==> config.mk <==
export PLATFORM = asap7
export DESIGN_NAME = clkdata_rx_flat
export DESIGN_NICKNAME = d
export VERILOG_FILES = /design/src/rtl/clkdata_rx_if.sv /design/src/rtl/clkdata_rx.sv /design/src/flat_wrapper.sv
export SDC_FILE = /design/constraint.sdc
export NUM_CORES = 1
export LEC_CHECK = 0
export ABC_AREA = 1
export ABC_CLOCK_PERIOD_IN_PS = 970
export BUFFER_PORTS_ARGS = -buffer_cell BUFx2_ASAP7_75t_R
export CAP_MARGIN = 30
export CORE_UTILIZATION = 50
export CORNER = WC
export DETAILED_ROUTE_END_ITERATION = 6
export GPL_TIMING_DRIVEN = 0
export PLACE_DENSITY = 0.68
export SKIP_LAST_GASP = 1
export SLEW_MARGIN = 20
export SYNTH_ARGS = -nofsm -noshare
export SYNTH_HDL_FRONTEND = slang
export SYNTH_SLANG_ARGS = --single-unit
==> constraint.sdc <==
# times in ps, capacitances in fF
create_clock -name CLK_24M -period 970 [get_ports CLK_24M]
set_clock_uncertainty 10 [all_clocks]
set_input_delay 48.5 -clock CLK_24M [delete_from_list [all_inputs] [get_ports CLK_24M]]
set_output_delay 48.5 -clock CLK_24M [all_outputs]
set_load 0.5 [all_outputs]
==> src/rtl/clkdata_rx_if.sv <==
// Link bundle for clkdata_rx: peer clock/data inputs plus the recovered enables,
// deframed payload and link status.
interface clkdata_rx_if #(
    parameter int WORD_W = 16
);
    logic              rx_clk_3M;
    logic              rx_data;
    logic              enable_3M_rec;
    logic              enable_6M_rec;
    logic [WORD_W-1:0] data_out;
    logic              data_valid;
    logic              locked;
    logic              clock_lost;
    logic [7:0]        period_err_cnt;

    modport master (
        output rx_clk_3M, rx_data,
        input  enable_3M_rec, enable_6M_rec, data_out, data_valid,
               locked, clock_lost, period_err_cnt
    );

    modport slave (
        input  rx_clk_3M, rx_data,
        output enable_3M_rec, enable_6M_rec, data_out, data_valid,
               locked, clock_lost, period_err_cnt
    );
endinterface

==> src/rtl/clkdata_rx.sv <==
// Receive end of the 3 MHz clock/data link: edge recovery, sync hunt, deframing and loss detect.
// Defining CLKDATA_RX_PERIOD_CHECK_EN builds the peer-period monitor behind period_err_cnt.
module clkdata_rx #(
    parameter int                WORD_W       = 16,
    parameter int                SYNC_W       = 8,
    parameter logic [SYNC_W-1:0] SYNC_PATTERN = 8'hA5,
    parameter int                MISS_LIMIT   = 3,
    parameter int                LOSS_TIMEOUT = 16
`ifdef CLKDATA_RX_PERIOD_CHECK_EN
    ,
    parameter int                PERIOD_TOL   = 1
`endif
) (
    input logic         CLK_24M,
    input logic         reset,
    clkdata_rx_if.slave link
);
    localparam int CNT_W  = $clog2(WORD_W > SYNC_W ? WORD_W : SYNC_W);
    localparam int MISS_W = $clog2(MISS_LIMIT + 1);
    localparam int LOSS_W = $clog2(LOSS_TIMEOUT + 1);

    typedef enum logic [1:0] {HUNT, RECEIVE, CHECK} state_t;

    state_t              state, state_next;
    logic [CNT_W-1:0]    bit_cnt, bit_cnt_next;
    logic [MISS_W-1:0]   miss_cnt, miss_cnt_next;
    logic [2:0]          clk_sync;
    logic [1:0]          data_sync;
    logic [SYNC_W-1:0]   sreg;
    logic [SYNC_W-1:0]   window;
    logic [WORD_W-1:0]   word;
    logic [WORD_W-1:0]   data_out;
    logic [LOSS_W-1:0]   loss_cnt;
    logic                rise, fall, bit_in, lost_hit, deliver;
    logic                en3, en6, data_valid, clock_lost;

    assign rise     = clk_sync[1] & ~clk_sync[2];
    assign fall     = ~clk_sync[1] & clk_sync[2];
    assign bit_in   = data_sync[1];
    assign window   = {sreg[SYNC_W-2:0], bit_in};
    // A rise in the timeout cycle restarts the counter, so it suppresses the loss.
    assign lost_hit = ~rise && (loss_cnt == LOSS_W'(LOSS_TIMEOUT - 1));

    always_comb begin
        state_next    = state;
        bit_cnt_next  = bit_cnt;
        miss_cnt_next = miss_cnt;
        deliver       = 1'b0;
        if (lost_hit) begin
            state_next    = HUNT;
            bit_cnt_next  = '0;
            miss_cnt_next = '0;
        end else if (rise) begin
            unique case (state)
                HUNT: begin
                    if (window == SYNC_PATTERN) begin
                        state_next    = RECEIVE;
                        bit_cnt_next  = '0;
                        miss_cnt_next = '0;
                    end
                end
                RECEIVE: begin
                    if (bit_cnt == CNT_W'(WORD_W - 1)) begin
                        deliver      = 1'b1;
                        state_next   = CHECK;
                        bit_cnt_next = '0;
                    end else begin
                        bit_cnt_next = bit_cnt + CNT_W'(1);
                    end
                end
                CHECK: begin
                    if (bit_cnt == CNT_W'(SYNC_W - 1)) begin
                        bit_cnt_next = '0;
                        state_next   = RECEIVE;
                        if (window == SYNC_PATTERN) begin
                            miss_cnt_next = '0;
                        end else if (miss_cnt == MISS_W'(MISS_LIMIT - 1)) begin
                            state_next    = HUNT;
                            miss_cnt_next = '0;
                        end else begin
                            miss_cnt_next = miss_cnt + MISS_W'(1);
                        end
                    end else begin
                        bit_cnt_next = bit_cnt + CNT_W'(1);
                    end
                end
                default: state_next = HUNT;
            endcase
        end
    end

    always_ff @(posedge CLK_24M or negedge reset) begin
        if (!reset) begin
            state    <= HUNT;
            bit_cnt  <= '0;
            miss_cnt <= '0;
        end else begin
            state    <= state_next;
            bit_cnt  <= bit_cnt_next;
            miss_cnt <= miss_cnt_next;
        end
    end

    always_ff @(posedge CLK_24M or negedge reset) begin
        if (!reset) begin
            clk_sync   <= '0;
            data_sync  <= '0;
            en3        <= 1'b0;
            en6        <= 1'b0;
            sreg       <= '0;
            word       <= '0;
            data_out   <= '0;
            data_valid <= 1'b0;
            loss_cnt   <= '0;
            clock_lost <= 1'b0;
        end else begin
            clk_sync   <= {clk_sync[1:0], link.rx_clk_3M};
            data_sync  <= {data_sync[0], link.rx_data};
            en3        <= rise;
            en6        <= rise | fall;
            data_valid <= deliver;
            if (deliver) data_out <= {word[WORD_W-2:0], bit_in};
            // The word register shifts on every bit; framing alone decides when it is complete.
            if (rise) begin
                sreg <= window;
                word <= {word[WORD_W-2:0], bit_in};
            end
            if (rise) loss_cnt <= '0;
            else if (loss_cnt != LOSS_W'(LOSS_TIMEOUT)) loss_cnt <= loss_cnt + LOSS_W'(1);
            if (rise) clock_lost <= 1'b0;
            else if (lost_hit) clock_lost <= 1'b1;
        end
    end

`ifdef CLKDATA_RX_PERIOD_CHECK_EN
    localparam int PER_W   = LOSS_W + 1;
    localparam int NOMINAL = 8;

    logic             have_ref;
    logic [7:0]       err_cnt;
    logic [PER_W-1:0] period;
    logic             period_bad;

    // Cycles since the previous rise, counting the rise cycle itself.
    assign period     = {1'b0, loss_cnt} + PER_W'(1);
    assign period_bad = (period < PER_W'(NOMINAL - PERIOD_TOL)) ||
                        (period > PER_W'(NOMINAL + PERIOD_TOL));

    always_ff @(posedge CLK_24M or negedge reset) begin
        if (!reset) begin
            have_ref <= 1'b0;
            err_cnt  <= '0;
        end else if (rise) begin
            have_ref <= 1'b1;
            if (have_ref && period_bad && err_cnt != '1) err_cnt <= err_cnt + 8'd1;
        end else if (lost_hit) begin
            have_ref <= 1'b0;
        end
    end

    assign link.period_err_cnt = err_cnt;
`else
    assign link.period_err_cnt = '0;
`endif

    assign link.enable_3M_rec = en3;
    assign link.enable_6M_rec = en6;
    assign link.data_out      = data_out;
    assign link.data_valid    = data_valid;
    assign link.locked        = (state != HUNT);
    assign link.clock_lost    = clock_lost;
endmodule

==> src/flat_wrapper.sv <==
// flat-port wrapper written by rule: the top's interface ports become plain ports
module clkdata_rx_flat 
#(
    parameter int                WORD_W       = 16,
    parameter int                SYNC_W       = 8,
    parameter logic [SYNC_W-1:0] SYNC_PATTERN = 8'hA5,
    parameter int                MISS_LIMIT   = 3,
    parameter int                LOSS_TIMEOUT = 16

)
  (CLK_24M, reset, link_rx_clk_3M, link_rx_data, link_enable_3M_rec, link_enable_6M_rec, link_data_out, link_data_valid, link_locked, link_clock_lost, link_period_err_cnt);
  clkdata_rx_if #(.WORD_W(WORD_W)) link_i ();
  input logic CLK_24M;
  input logic reset;
  input wire logic [$bits(link_i.rx_clk_3M)-1:0] link_rx_clk_3M;
  input wire logic [$bits(link_i.rx_data)-1:0] link_rx_data;
  output wire logic [$bits(link_i.enable_3M_rec)-1:0] link_enable_3M_rec;
  output wire logic [$bits(link_i.enable_6M_rec)-1:0] link_enable_6M_rec;
  output wire logic [$bits(link_i.data_out)-1:0] link_data_out;
  output wire logic [$bits(link_i.data_valid)-1:0] link_data_valid;
  output wire logic [$bits(link_i.locked)-1:0] link_locked;
  output wire logic [$bits(link_i.clock_lost)-1:0] link_clock_lost;
  output wire logic [$bits(link_i.period_err_cnt)-1:0] link_period_err_cnt;
  assign link_i.rx_clk_3M = link_rx_clk_3M;
  assign link_i.rx_data = link_rx_data;
  assign link_enable_3M_rec = link_i.enable_3M_rec;
  assign link_enable_6M_rec = link_i.enable_6M_rec;
  assign link_data_out = link_i.data_out;
  assign link_data_valid = link_i.data_valid;
  assign link_locked = link_i.locked;
  assign link_clock_lost = link_i.clock_lost;
  assign link_period_err_cnt = link_i.period_err_cnt;
  clkdata_rx #(.WORD_W(WORD_W), .SYNC_W(SYNC_W), .SYNC_PATTERN(SYNC_PATTERN), .MISS_LIMIT(MISS_LIMIT), .LOSS_TIMEOUT(LOSS_TIMEOUT)) u_core (.CLK_24M(CLK_24M), .reset(reset), .link(link_i));
endmodule
## Word-level counts from Yosys, hierarchy flattened

Cells that the tools add are included.

- Flip-flop bits (word level): 60

- Bitwise gates (word level): 6
- $add $sub $neg: 3
- Equality and inequality tests: 11
- Reductions and logical operators: 10
- Muxes and demuxes: 29

Operator list:

| operator | number |
|---|---|
| 2-bit 2-to-1 mux | 12 |
| 4-bit 2-to-1 mux | 5 |
| 4-bit case mux with 3 select lines | 1 |
| 5-bit 2-to-1 mux | 2 |
| 3-bit by 1-bit inequality test with 1-bit output (second input constant) | 3 |
| 8-bit == test (second input constant) | 1 |
| 4-bit AND reduction | 2 |
| 1-bit 2-to-1 mux | 7 |
| 2-bit case mux with 3 select lines | 1 |
| 2-bit nonzero test | 3 |
| 5-bit by 1-bit adder with 5-bit output (second input constant) | 1 |
| 5-bit by 4-bit == test with 1-bit output (second input constant) | 1 |
| 5-bit inequality test (second input constant) | 1 |
| 4-bit by 1-bit adder with 4-bit output (second input constant) | 1 |
| 2-bit == test (second input constant) | 2 |
| 4-bit by 3-bit == test with 1-bit output (second input constant) | 1 |
| 4-bit == test (second input constant) | 1 |
| 2-bit case mux with 2 select lines | 1 |
| 4-bit nonzero test | 1 |
| 1-bit NOT | 3 |
| 3-bit AND reduction | 1 |
| 3-bit nonzero test | 1 |
| 2-bit by 1-bit adder with 2-bit output (second input constant) | 1 |
| 1-bit bitwise AND | 2 |
| 4 further kinds | 4 |

## Logic depth before layout (Yosys ltp)

- Depth in word-level cells: 7
- Mapped depth: 9
- Mapped depth without buffers: 9

## Least setup slack after synthesis

Ideal clock, no wire load.

- Path type: register to register
- Start: reg u_core.clk_sync[1]
- End: reg u_core.data_out[12], in the netlist u_core.link.data_out[12]
- Path slack: 576.2 ps
- Arrival time: 349.8 ps
- Setup time: 34.0 ps
- Data required time: 926.0 ps
- Period minus slack after synthesis: 393.8 ps
- Cell stages (with the launch flop): 9
- Cells stage by stage: DFFASRHQNx1 INVx5 NAND2x2 INVx2 AND3x1 BUFx3 BUFx3 NAND2x1 OA21x2

- Word-level cells in the longest chain between the ends: 4

RTL lines:

| element | line | RTL |
|---|---|---|
| start, declared | clkdata_rx.sv:27 | `logic [2:0] clk_sync;` |
| start signal, assigned | clkdata_rx.sv:117 | `clk_sync <= {clk_sync[1:0], link.rx_clk_3M};` |
| 1-bit bitwise AND (*) | clkdata_rx.sv:37 | `assign rise = clk_sync[1] & ~clk_sync[2];` |
| 1-bit NOT | clkdata_rx.sv:42 | `assign lost_hit = ~rise && (loss_cnt == LOSS_W'(LOSS_TIMEOUT - 1));` |
| 1-bit logical AND | clkdata_rx.sv:42 |  |
| 1-bit 2-to-1 mux (*) | clkdata_rx.sv:49 | `if (lost_hit) begin` |
| end signal, assigned | clkdata_rx.sv:122 | `if (deliver) data_out <= {word[WORD_W-2:0], bit_in};` |
| end, declared | clkdata_rx.sv:32 | `logic [WORD_W-1:0] data_out;` |

Mark *: on every way between the ends. The rest lies on a longest branch, timed or not.
A chain may end at the register's enable or synchronous reset.

==> results.sh <==
export IMPL_run_status="complete, no violations"
export IMPL_largest_net_degree_at_the_start_of_global_routing=23
export IMPL_comb_power_share=0.345
export IMPL_post_synth_xor_area_fraction=0.0165
export IMPL_worst_r2r_dst="u_core.bit_cnt[0]"
export IMPL_antennaDiodeCount=0
export IMPL_cts_root_buf="BUFx2"
export IMPL_post_synth_inst_count=274
export IMPL_finalCritPeriodShare=0.445
export IMPL_setup_worst_path_class="reg -> reg"
export IMPL_dr_first_iter_drc_count=34
export IMPL_internal_power_uw=66.8
export IMPL_drt_first_pass_iters=3
export IMPL_die_height_um=10.8
export IMPL_cts_hold_fix_buffers=10
export IMPL_p_leak_uw=0.470
export IMPL_grt_overflow_total=0
export IMPL_route_final_wire_length_um=565
export IMPL_rsz0062_at_grt="false"
export IMPL_clk_path_buf_depth=2
export IMPL_r2r_start="u_core.word[0]"
export IMPL_core_area_um2=75.6
export IMPL_ys_seq_elements=53
export IMPL_final_period_minus_worst_setup_slack_ps=431
export IMPL_first_pass_grt_wire_length_um=971
export IMPL_ant_nets=0
export IMPL_worstRegToRegCells=7
export IMPL_boundaryPins=33
export IMPL_timing_max_slew_rel_slack=0.641
export IMPL_reg2reg_setup_slack_ps=539
export IMPL_tritoncts="done"
export IMPL_arrival_ps=477
export IMPL_dominant_combinational_cell_family_by_area_after_synthesis="simple AND/OR/NAND/NOR gates"
export IMPL_post_route_cells_drive_above_1_share=0.242
export IMPL_finalNetCount=380
export IMPL_crit_path_end_kind="register"
export IMPL_ctsHtreeMaxLevel=2
export IMPL_drv_max_cap_violation_count=0
export IMPL_timing_hold_violations_final=0
export IMPL_die_area_um2=117
export IMPL_min_to="u_core.data_sync[0]"
export IMPL_yosys_area_share_adder=0
export IMPL_placedInstanceArea_um2=45.6
export IMPL_yosys_warnings=1
export IMPL_placement_io_buffers=24
export IMPL_gpl_wtd_cong=0.507
export IMPL_clk_pin_slew_ps=68
export IMPL_area_growth_pct=20.8
export IMPL_tns_ps=0
export IMPL_hp_class="in -> reg"
export IMPL_via_count_of_the_first_global_routing_pass=2260
export IMPL_synth_simple_gate_area_share=0.226
export IMPL_powerDensity_nw_per_um2=2360
export IMPL_postSynthAreaPerCell_um2=0.142
export IMPL_cts_resized=0
export IMPL_floorplan_rows=32
export IMPL_dr_total_vias=2355
export IMPL_clock_sinks=53
export IMPL_hold_depth=4
export IMPL_path_max_fanout=6
export IMPL_total_power_uw=111
export IMPL_synth_cell_type_count=26
export IMPL_clock_power_share=0.202
export IMPL_post_route_drc_count=0
export IMPL_power_net_switching_uw=43.6
export IMPL_ys_seq_area_frac=0.516
export IMPL_floorplan_initialDensity=0.515
export IMPL_synth_compound_area_share=0.146
export IMPL_measured_slew_at_the_worst_slew_check_pin_ps=115
export IMPL_post_detailed_placement_half_perimeter_wirelength_um=447
export IMPL_power_switching_fraction=0.394
export IMPL_power_sequential_fraction=0.453
export IMPL_netlist_area_um2=38.9
export IMPL_hold_path_startpoint="link_rx_data"
export IMPL_die_x_um=10.8
export IMPL_avgViaCountPerCell=5.35
export IMPL_postCtsSetupRepairBufs=0
export IMPL_vdd_drop_max_v=0.000700
export IMPL_crit_path_start_kind="register"
export IMPL_setup_violations_final=0
export IMPL_max_clock_freq_mhz=2320
export IMPL_numCtsBuffers=5
export IMPL_grt_util_all_layers=0.0656
export IMPL_clkLatencyLatePin_ps=86
export IMPL_worst_ep_required_time_ps=1015
export IMPL_whs_ps=19.4
export IMPL_wl_per_cell_um=1.28
export IMPL_layout_core_utilization=0.622
export IMPL_timing_max_transition_violations_final=0
export IMPL_layout_cell_area_non_filler_um2=47.0
==> metal layers <==
metal	up-vias	global-route usage	wire length [um]
M2	1268	0.140	214
M1	968	-	-
M7	-	0	0
M6	0	0	0
M5	0	0.0189	17
M4	19	0.0228	45
M3	100	0.138	288
==> layout by cell type, fill, tap and decap left out, types with 2 or more instances in the layout <==
master	count
TIEHIx1	53
NOR2x1	30
BUFx3	4
NAND2x2	3
AND3x1	8
NAND2x1	39
NAND3x1	4
XOR2x2	4
OR2x2	2
OAI21x1	15
OR3x1	3
INVx1	45
BUFx12f	2
NOR2x2	2
AO21x1	23
BUFx2	50
TIELOx1	8
DFFASRHQNx1	53
AOI21x1	4
AND2x2	3
OA21x2	13
==> layout make-up <==
| class | instances | area, um2 |
|---|---|---|
| multi-input combinational | 154 | 15.1 |
| sequential | 53 | 20.1 |
| tap | 64 | 1.87 |
| timing repair buffer | 36 | 3.02 |
| tie | 61 | 2.67 |
| fill | 432 | 28.6 |
| clock inverter | 1 | 0.0875 |
| buffer | 17 | 1.40 |
| inverter | 48 | 2.20 |
| clock buffer | 6 | 0.539 |
==> sequential cells by signal, indices dropped and copies added (netlist names) <==
signal                     count
u_core.link.data_out          16
u_core.link.enable_6M_rec      1
u_core.miss_cnt                2
u_core.state                   2
u_core.link.clock_lost         1
u_core.word                   15
u_core.data_sync               2
u_core.clk_sync                3
u_core.bit_cnt                 4
u_core.loss_cnt                5
u_core.link.enable_3M_rec      1
u_core.link.data_valid         1
==> how the worst max path moves through the flow <==
stage                             startpoint  slack [ps]                        to  cells past startpoint
final                         u_core.word[0]         539         u_core.bit_cnt[0]                      7
after global placement    u_core.clk_sync[1]         549  u_core.link.data_out[12]                      8
after floorplan           u_core.clk_sync[1]         576  u_core.link.data_out[12]                      8
after detailed placement  u_core.clk_sync[1]         545  u_core.link.data_out[13]                      8
after CTS                 u_core.clk_sync[1]         535  u_core.link.data_out[13]                      8
after global routing          u_core.word[0]         515         u_core.bit_cnt[1]                      7
==> cells by family after synthesis <==
group / after synthesis
flops: 53
buf+inv: 65
compound gates: 56
other cells: 2
simple gates: 94
xor+xnor: 4
==> power by group through the flow <==
stage	combinational (uW)	sequential [uW]	clock [uW]
global placement	36.9	51.4	0
detailed placement	37.8	51.5	0
global route	40.6	50.9	24.3
floorplan	32.6	50.6	0
finish	38.2	50.3	22.4
CTS	38.4	50.3	22.9
==> per-stage QoR <==
step	instances	worst slack, ps
floorplan	333	576
global placement	421	549
detailed placement	423	545
CTS	440	535
global route	440	515
finish	440	539
==> cell usage after synthesis (all sizes together) <==
library cell | number | area share
OA211 | 1 | 0.0030
AOI21 | 4 | 0.012
TIEHI | 1 | 0.0011
AO21 | 23 | 0.052
NOR2 | 32 | 0.075
OA21 | 13 | 0.034
AND3 | 8 | 0.018
OAI21 | 15 | 0.045
TIELO | 1 | 0.0011
AND2 | 3 | 0.0067
OR3 | 3 | 0.0067
INV | 48 | 0.057
OR2 | 2 | 0.0045
DFFASRHQN | 53 | 0.52
NAND3 | 4 | 0.016
NAND2 | 42 | 0.099
XOR2 | 4 | 0.016
BUF | 17 | 0.036
==> critical path: stages, from the launching register on <==
cell and delay [ps]:
DFFASRHQNx1 138, NAND2x1 40, NOR2x1 27, NAND2x1 40
AOI21x1 29, AOI21x1 62, NAND2x1 28, NAND2x1 26
(Power assumes the default switching activity.)
